## src/rtl/uart_tx_arbiter_if.sv

```systemverilog
// Requester/transmitter handshake bundle for uart_tx_arbiter.
// master drives the requester and transmitter-ready side; slave is the arbiter.
interface uart_tx_arbiter_if;
    logic [7:0] req0_data_in;
    logic       req0_data_in_valid;
    logic       req0_data_in_ready;
    logic       req0_lock;
    logic [7:0] req1_data_in;
    logic       req1_data_in_valid;
    logic       req1_data_in_ready;
    logic       req1_lock;
    logic [7:0] tx_data_out;
    logic       tx_data_out_valid;
    logic       tx_data_out_ready;
    logic [1:0] grant;
    logic       busy;

    modport master (
        output req0_data_in, req0_data_in_valid, req0_lock,
        output req1_data_in, req1_data_in_valid, req1_lock,
        output tx_data_out_ready,
        input  req0_data_in_ready, req1_data_in_ready,
        input  tx_data_out, tx_data_out_valid, grant, busy
    );

    modport slave (
        input  req0_data_in, req0_data_in_valid, req0_lock,
        input  req1_data_in, req1_data_in_valid, req1_lock,
        input  tx_data_out_ready,
        output req0_data_in_ready, req1_data_in_ready,
        output tx_data_out, tx_data_out_valid, grant, busy
    );
endinterface

```

## src/rtl/uart_tx_arbiter.sv

```systemverilog
// Two-requester byte arbiter feeding a UART transmitter through a single hold register.
// Optional UART_ARB_ROUND_ROBIN_EN: simultaneous requests go to the requester that did not own last.
module uart_tx_arbiter #(
    parameter int MAX_BURST    = 16,
    parameter int LOCK_TIMEOUT = 64
) (
    input  logic             clk,
    input  logic             rst,
    uart_tx_arbiter_if.slave bus
);
    typedef enum logic [1:0] {
        IDLE = 2'd0,
        OWN0 = 2'd1,
        OWN1 = 2'd2
    } state_t;

    localparam logic [7:0]  BURST_LIMIT = 8'(MAX_BURST);
    localparam logic [15:0] IDLE_LIMIT  = 16'(LOCK_TIMEOUT);

    state_t      state_q;
    logic [1:0]  grant_q;
    logic [7:0]  hold_q;
    logic        hold_valid_q;
    logic [7:0]  burst_q;
    logic [15:0] idle_q;

    logic       owner0, owner1;
    logic       own_valid, own_lock, own_ready;
    logic [7:0] own_data;
    logic       accept, release_grant, pick1;

    assign owner0    = (state_q == OWN0);
    assign owner1    = (state_q == OWN1);
    assign own_valid = owner0 ? bus.req0_data_in_valid : bus.req1_data_in_valid;
    assign own_lock  = owner0 ? bus.req0_lock : bus.req1_lock;
    assign own_data  = owner0 ? bus.req0_data_in : bus.req1_data_in;
    // A byte can enter whenever the hold slot is empty or is being drained this cycle.
    assign own_ready = !hold_valid_q || bus.tx_data_out_ready;
    assign accept    = (owner0 || owner1) && own_valid && own_ready;

    assign release_grant =
        (accept && (!own_lock || (burst_q + 8'd1 == BURST_LIMIT))) ||
        (!own_lock && !own_valid) ||
        (!accept && !own_valid && own_lock && (idle_q + 16'd1 == IDLE_LIMIT));

`ifdef UART_ARB_ROUND_ROBIN_EN
    logic last_owner_q;
    assign pick1 = bus.req1_data_in_valid && (!bus.req0_data_in_valid || !last_owner_q);
`else
    assign pick1 = bus.req1_data_in_valid && !bus.req0_data_in_valid;
`endif

    assign bus.req0_data_in_ready = owner0 && own_ready;
    assign bus.req1_data_in_ready = owner1 && own_ready;
    assign bus.tx_data_out        = hold_q;
    assign bus.tx_data_out_valid  = hold_valid_q;
    assign bus.grant              = grant_q;
    assign bus.busy               = (state_q != IDLE) || hold_valid_q;

    always_ff @(posedge clk) begin
        if (!rst) begin
            state_q      <= IDLE;
            grant_q      <= 2'b00;
            hold_q       <= 8'h00;
            hold_valid_q <= 1'b0;
            burst_q      <= 8'd0;
            idle_q       <= 16'd0;
`ifdef UART_ARB_ROUND_ROBIN_EN
            last_owner_q <= 1'b1;
`endif
        end else begin
            // The hold slot drains regardless of who owns the grant.
            if (accept) begin
                hold_q       <= own_data;
                hold_valid_q <= 1'b1;
            end else if (bus.tx_data_out_ready) begin
                hold_valid_q <= 1'b0;
            end

            case (state_q)
                IDLE: begin
                    burst_q <= 8'd0;
                    idle_q  <= 16'd0;
                    if (bus.req0_data_in_valid || bus.req1_data_in_valid) begin
                        state_q <= pick1 ? OWN1 : OWN0;
                        grant_q <= pick1 ? 2'b10 : 2'b01;
                    end
                end
                OWN0, OWN1: begin
                    if (accept) begin
                        burst_q <= burst_q + 8'd1;
                        idle_q  <= 16'd0;
                    end else if (!own_valid && own_lock) begin
                        idle_q <= idle_q + 16'd1;
                    end
                    if (release_grant) begin
                        state_q <= IDLE;
                        grant_q <= 2'b00;
`ifdef UART_ARB_ROUND_ROBIN_EN
                        last_owner_q <= owner1;
`endif
                    end
                end
                default: begin
                    state_q <= IDLE;
                    grant_q <= 2'b00;
                end
            endcase
        end
    end
endmodule

```

## src/flat_wrapper.sv

```systemverilog
// flat-port wrapper written by rule: the top's interface ports become plain ports
module uart_tx_arbiter_flat 
#(
    parameter int MAX_BURST    = 16,
    parameter int LOCK_TIMEOUT = 64
)
  (clk, rst, bus_req0_data_in, bus_req0_data_in_valid, bus_req0_lock, bus_req1_data_in, bus_req1_data_in_valid, bus_req1_lock, bus_tx_data_out_ready, bus_req0_data_in_ready, bus_req1_data_in_ready, bus_tx_data_out, bus_tx_data_out_valid, bus_grant, bus_busy);
  uart_tx_arbiter_if bus_i ();
  input  logic clk;
  input  logic rst;
  input wire logic [$bits(bus_i.req0_data_in)-1:0] bus_req0_data_in;
  input wire logic [$bits(bus_i.req0_data_in_valid)-1:0] bus_req0_data_in_valid;
  input wire logic [$bits(bus_i.req0_lock)-1:0] bus_req0_lock;
  input wire logic [$bits(bus_i.req1_data_in)-1:0] bus_req1_data_in;
  input wire logic [$bits(bus_i.req1_data_in_valid)-1:0] bus_req1_data_in_valid;
  input wire logic [$bits(bus_i.req1_lock)-1:0] bus_req1_lock;
  input wire logic [$bits(bus_i.tx_data_out_ready)-1:0] bus_tx_data_out_ready;
  output wire logic [$bits(bus_i.req0_data_in_ready)-1:0] bus_req0_data_in_ready;
  output wire logic [$bits(bus_i.req1_data_in_ready)-1:0] bus_req1_data_in_ready;
  output wire logic [$bits(bus_i.tx_data_out)-1:0] bus_tx_data_out;
  output wire logic [$bits(bus_i.tx_data_out_valid)-1:0] bus_tx_data_out_valid;
  output wire logic [$bits(bus_i.grant)-1:0] bus_grant;
  output wire logic [$bits(bus_i.busy)-1:0] bus_busy;
  assign bus_i.req0_data_in = bus_req0_data_in;
  assign bus_i.req0_data_in_valid = bus_req0_data_in_valid;
  assign bus_i.req0_lock = bus_req0_lock;
  assign bus_i.req1_data_in = bus_req1_data_in;
  assign bus_i.req1_data_in_valid = bus_req1_data_in_valid;
  assign bus_i.req1_lock = bus_req1_lock;
  assign bus_i.tx_data_out_ready = bus_tx_data_out_ready;
  assign bus_req0_data_in_ready = bus_i.req0_data_in_ready;
  assign bus_req1_data_in_ready = bus_i.req1_data_in_ready;
  assign bus_tx_data_out = bus_i.tx_data_out;
  assign bus_tx_data_out_valid = bus_i.tx_data_out_valid;
  assign bus_grant = bus_i.grant;
  assign bus_busy = bus_i.busy;
  uart_tx_arbiter #(.MAX_BURST(MAX_BURST), .LOCK_TIMEOUT(LOCK_TIMEOUT)) u_core (.clk(clk), .rst(rst), .bus(bus_i));
endmodule
```

## config.mk

```make
export PLATFORM = asap7
export DESIGN_NAME = uart_tx_arbiter_flat
export DESIGN_NICKNAME = d
export VERILOG_FILES = /design/src/rtl/uart_tx_arbiter_if.sv /design/src/rtl/uart_tx_arbiter.sv /design/src/flat_wrapper.sv
export SDC_FILE = /design/constraint.sdc
export NUM_CORES = 1
export LEC_CHECK = 0
export BUFFER_PORTS_ARGS = -buffer_cell BUFx2_ASAP7_75t_R
export CORE_ASPECT_RATIO = 0.75
export CORE_UTILIZATION = 50
export CORNER = BC
export DETAILED_ROUTE_END_ITERATION = 7
export PLACE_DENSITY = 0.73
export SYNTH_ARGS = -nofsm -noshare
export SYNTH_HDL_FRONTEND = slang
export SYNTH_SLANG_ARGS = --single-unit
```

## constraint.sdc

```tcl
# times in ps, capacitances in fF
create_clock -name clk -period 310 [get_ports clk]
set_clock_uncertainty 15 [all_clocks]
set_input_delay 15.5 -clock clk [delete_from_list [all_inputs] [get_ports clk]]
set_output_delay 15.5 -clock clk [all_outputs]
set_load 3 [all_outputs]
```

==> flow_summary.ini <==
[logic_synthesis]
ys_ff_latch = 35
synth_compound_area_share_pct = 28.4
synth_comb_area_leader = compound AO/OA/AOI/OAI gates
synth-simple-area-share_pct = 27.6
syn_inst = 256
yosys_warnings = 1
synth_xor_area_share_pct = 1.60
yosys.area_share.adder_pct = 0.423
synth_top_area_share_pct = 32.9
ys.flop_type = DFFHQNx1
synthTopCellsByArea = DFFHQNx1 33%, AO21x1 6.2%, AND3x1 5.6%
synth_area_leader_cell = DFFHQNx1
synthArstFlopShare_pct = 0
avgSynthCellArea_um2 = 0.121
synthesis.nets = 279
syn_area_um2 = 31.0
synth_cell_types = 34
ys_seq_area_share_pct = 32.9

[clock_network]
clockBufferDepth = 2
cts_sinks = 35
cts.clk_slew.worst_paths_ps = 27
clock_latency_ps = 39
cts_root_buf = BUFx2
htreeDepth = 2
numCtsBuffers = 5
cts_tree = done

[worst_setup_path]
rr_endpoint = u_core.idle_q[9]
critPathRequiredTime_ps = 323
slowest_delay_ps = 74
cp_top_family = compound AO/OA/AOI/OAI gates
worstPathArrival_ps = 275
rrSetupSlack_ps = 48
cp_max_fo = 17
crit_slowest_cell = DFFHQNx1
timing.rr.start = u_core.state_q[1]
crit_type = reg2reg
crit_path_start_kind = register
ff2ff_path_depth = 6
cp_common_cell = AO21x1
cp_cell_sequence = INVx4, AND3x1, OA22x2, AO21x1, AO21x1, AOI21x1
path_buf_inv = 1
end_kind = register

[global_route]
first_global_vias = 2211
grt-ovfl-total = 0
grtUsageTotal_pct = 7.65
grt_start_max_net_pins = 28
grt_first_pass_wirelength_um = 979

[cells_and_area]
syn_to_final_growth_pct = 13.3
antenna_cells = 0
nFillCells = 334
drive_gt1_share_pct = 38.1
finalNetCount = 316

[detailed_routing]
drt-total-wl_um = 584
drc = 0
drt_pass1_iterations = 3
m2Wirelength_um = 257
dr_total_vias = 2399
wl_m4_um = 67
routed_via_density = 7.01
drtIter0Drc = 96
wl_m3_um = 237
detail-route-antenna-nets = 0
wire_per_inst_um = 1.71

[pwr]
irDropWorstVdd_mv = 2.36
power_frac_seq_pct = 48.4
p_int_uw = 263
pwr-share-clk_pct = 30.9
switching_share_pct = 29.2
power_frac_comb_pct = 20.8
power.leakage_nw = 22.7
power.net_switching_uw = 109
power_density_nw_per_um2 = 10600

[min_path]
min_from = bus_req0_data_in_valid
hold_depth = 5
whs_endpoint = u_core.state_q[0]
hold_class = in2reg

[timing]
worst_pin_slew_ps = 96.6
max_freq_ghz = 3.81
rsz0062_at_grt = no
period_share_pct = 84.6
slew_headroom_pct = 69.8
period_needed_ps = 262
setup_tns_ps = 0
setup_viol = 0
layout_setup_ws_ps = 47.7
slew_violations = 0
final_hold_viol_count = 0

[die]
fp.dieW_um = 11.1
die_area_um2 = 97.8
die_h_um = 8.82
fp-row-count = 24
num_io_pins = 37
initial_core_util_pct = 53.1
core_um2 = 58.4

[placed_design]
port_buffers = 36
place_hpwl_um = 414
post-place-ws_ps = 53.4
gp_congestion = 0.524

[run_status]
status = finished clean

[run]
cap_viol_max_count = 0
==> final cells by class <==
| type | count | area (um2) | share of cell area, % |
|---|---|---|---|
| timing repair buffer | 46 | 3.40 | 9.67 |
| clock buffer | 7 | 0.714 | 2.03 |
| clock inverter | 1 | 0.0729 | 0.207 |
| tap | 48 | 1.40 | 3.98 |
| multi-input combinational | 176 | 18.0 | 51.2 |
| sequential | 35 | 10.2 | 29.0 |
| inverter | 29 | 1.34 | 3.82 |
==> metrics by stage <==
step           hold WS [ps]  utilization, %  cells  total power, mW  cell area, um2
2_1_floorplan         -4.46               -    256            0.247            31.0
3_3_place_gp           14.7            57.9    327            0.262            33.8
3_5_place_dp           15.0            57.9    327            0.262            33.8
4_1_cts                5.79            60.1    342            0.373            35.1
5_1_grt                6.43            60.1    342            0.382            35.1
6_report               7.27            60.1    342            0.372            35.1
==> worst max-delay path by stage <==
| stage | start | slack, ps | cells after the start | end |
|---|---|---|---|---|
| 2_1_floorplan | u_core.idle_q[0] | 87 | 7 | u_core.idle_q[15] |
| 3_3_place_gp | u_core.state_q[1] | 56 | 6 | u_core.idle_q[0] |
| 3_5_place_dp | u_core.state_q[1] | 53 | 6 | u_core.idle_q[0] |
| 4_1_cts | u_core.state_q[1] | 50 | 6 | u_core.idle_q[7] |
| 5_1_grt | u_core.state_q[1] | 43 | 6 | u_core.idle_q[7] |
| 6_report | u_core.state_q[1] | 48 | 6 | u_core.idle_q[9] |
==> kinds of logic (layout without fill, tap and decap cells) <==
kind of cell / count (synthesis) / count (layout)
buf+inv: 45 / 83
simple gates: 92 / 92
xor+xnor: 3 / 3
flops: 35 / 35
compound gates: 80 / 80
fa+ha+maj: 1 / 1
==> state kept, by name, indices dropped and copies added, names as in the netlist <==
register,cells
u_core.bus.tx_data_out,8
u_core.idle_q,16
u_core.bus.tx_data_out_valid,1
u_core.state_q,2
u_core.burst_q,8
==> cells in the mapped netlist, types with 7 or more instances <==
cell,n
AO21x1,22
OA211x2,13
OR3x1,15
NOR2x1,7
OA21x2,16
INVx1,27
OAI21x1,10
BUFx2,10
NAND2x1,13
AOI21x1,10
AND3x1,20
DFFHQNx1,35
OR2x2,13
==> per-layer routing <==
| metal | track usage [%] | vias up | part of all wire (%) |
|---|---|---|---|
| M1 | - | 966 | - |
| M2 | 19.3 | 1263 | 44 |
| M3 | 12.4 | 145 | 41 |
| M4 | 3.71 | 25 | 11 |
| M5 | 2.23 | 0 | 3.9 |
| M6 | 0 | 0 | 0 |
| M7 | 0 | - | 0 |
==> timing repair <==
item / 4_1_cts / 5_1_grt
gates resized for setup: 0 / 0
hold buffers: 7 / 0
endpoints found under the hold margin: 7 / 0
setup buffers: 0 / 0
==> placed cells by master (no fill, tap or decap), drive strengths merged, types with 2 or more instances in the layout <==
cell type,synthesis,final
AOI21,10,10
INV,29,30
OA22,2,2
NOR3,2,2
OA211,13,13
OA21,16,16
OR2,14,14
BUF,16,53
NAND2,13,13
OAI22,6,6
OR4,6,6
DFFHQN,35,35
NOR2,7,7
OR3,17,17
AND3,20,20
OAI21,10,10
AO21,22,22
AND4,6,6
XOR2,2,2
AND2,5,5
==> tightest hold or removal path, stage by stage <==
cell     delay (ps)
BUFx2            11
BUFx2            15
BUFx2            17
NAND2x1          10
OAI22x1           7
==> power by group through the flow <==
| stage | registers, mW | clock network [mW] | logic [mW] |
|---|---|---|---|
| after floorplan | 0.185 | 0 | 0.0621 |
| after global placement | 0.187 | 0 | 0.0753 |
| after detailed placement | 0.187 | 0 | 0.0754 |
| after CTS | 0.180 | 0.115 | 0.0775 |
| after global routing | 0.181 | 0.120 | 0.0809 |
| final | 0.180 | 0.115 | 0.0773 |
(Power assumes the default switching activity.)
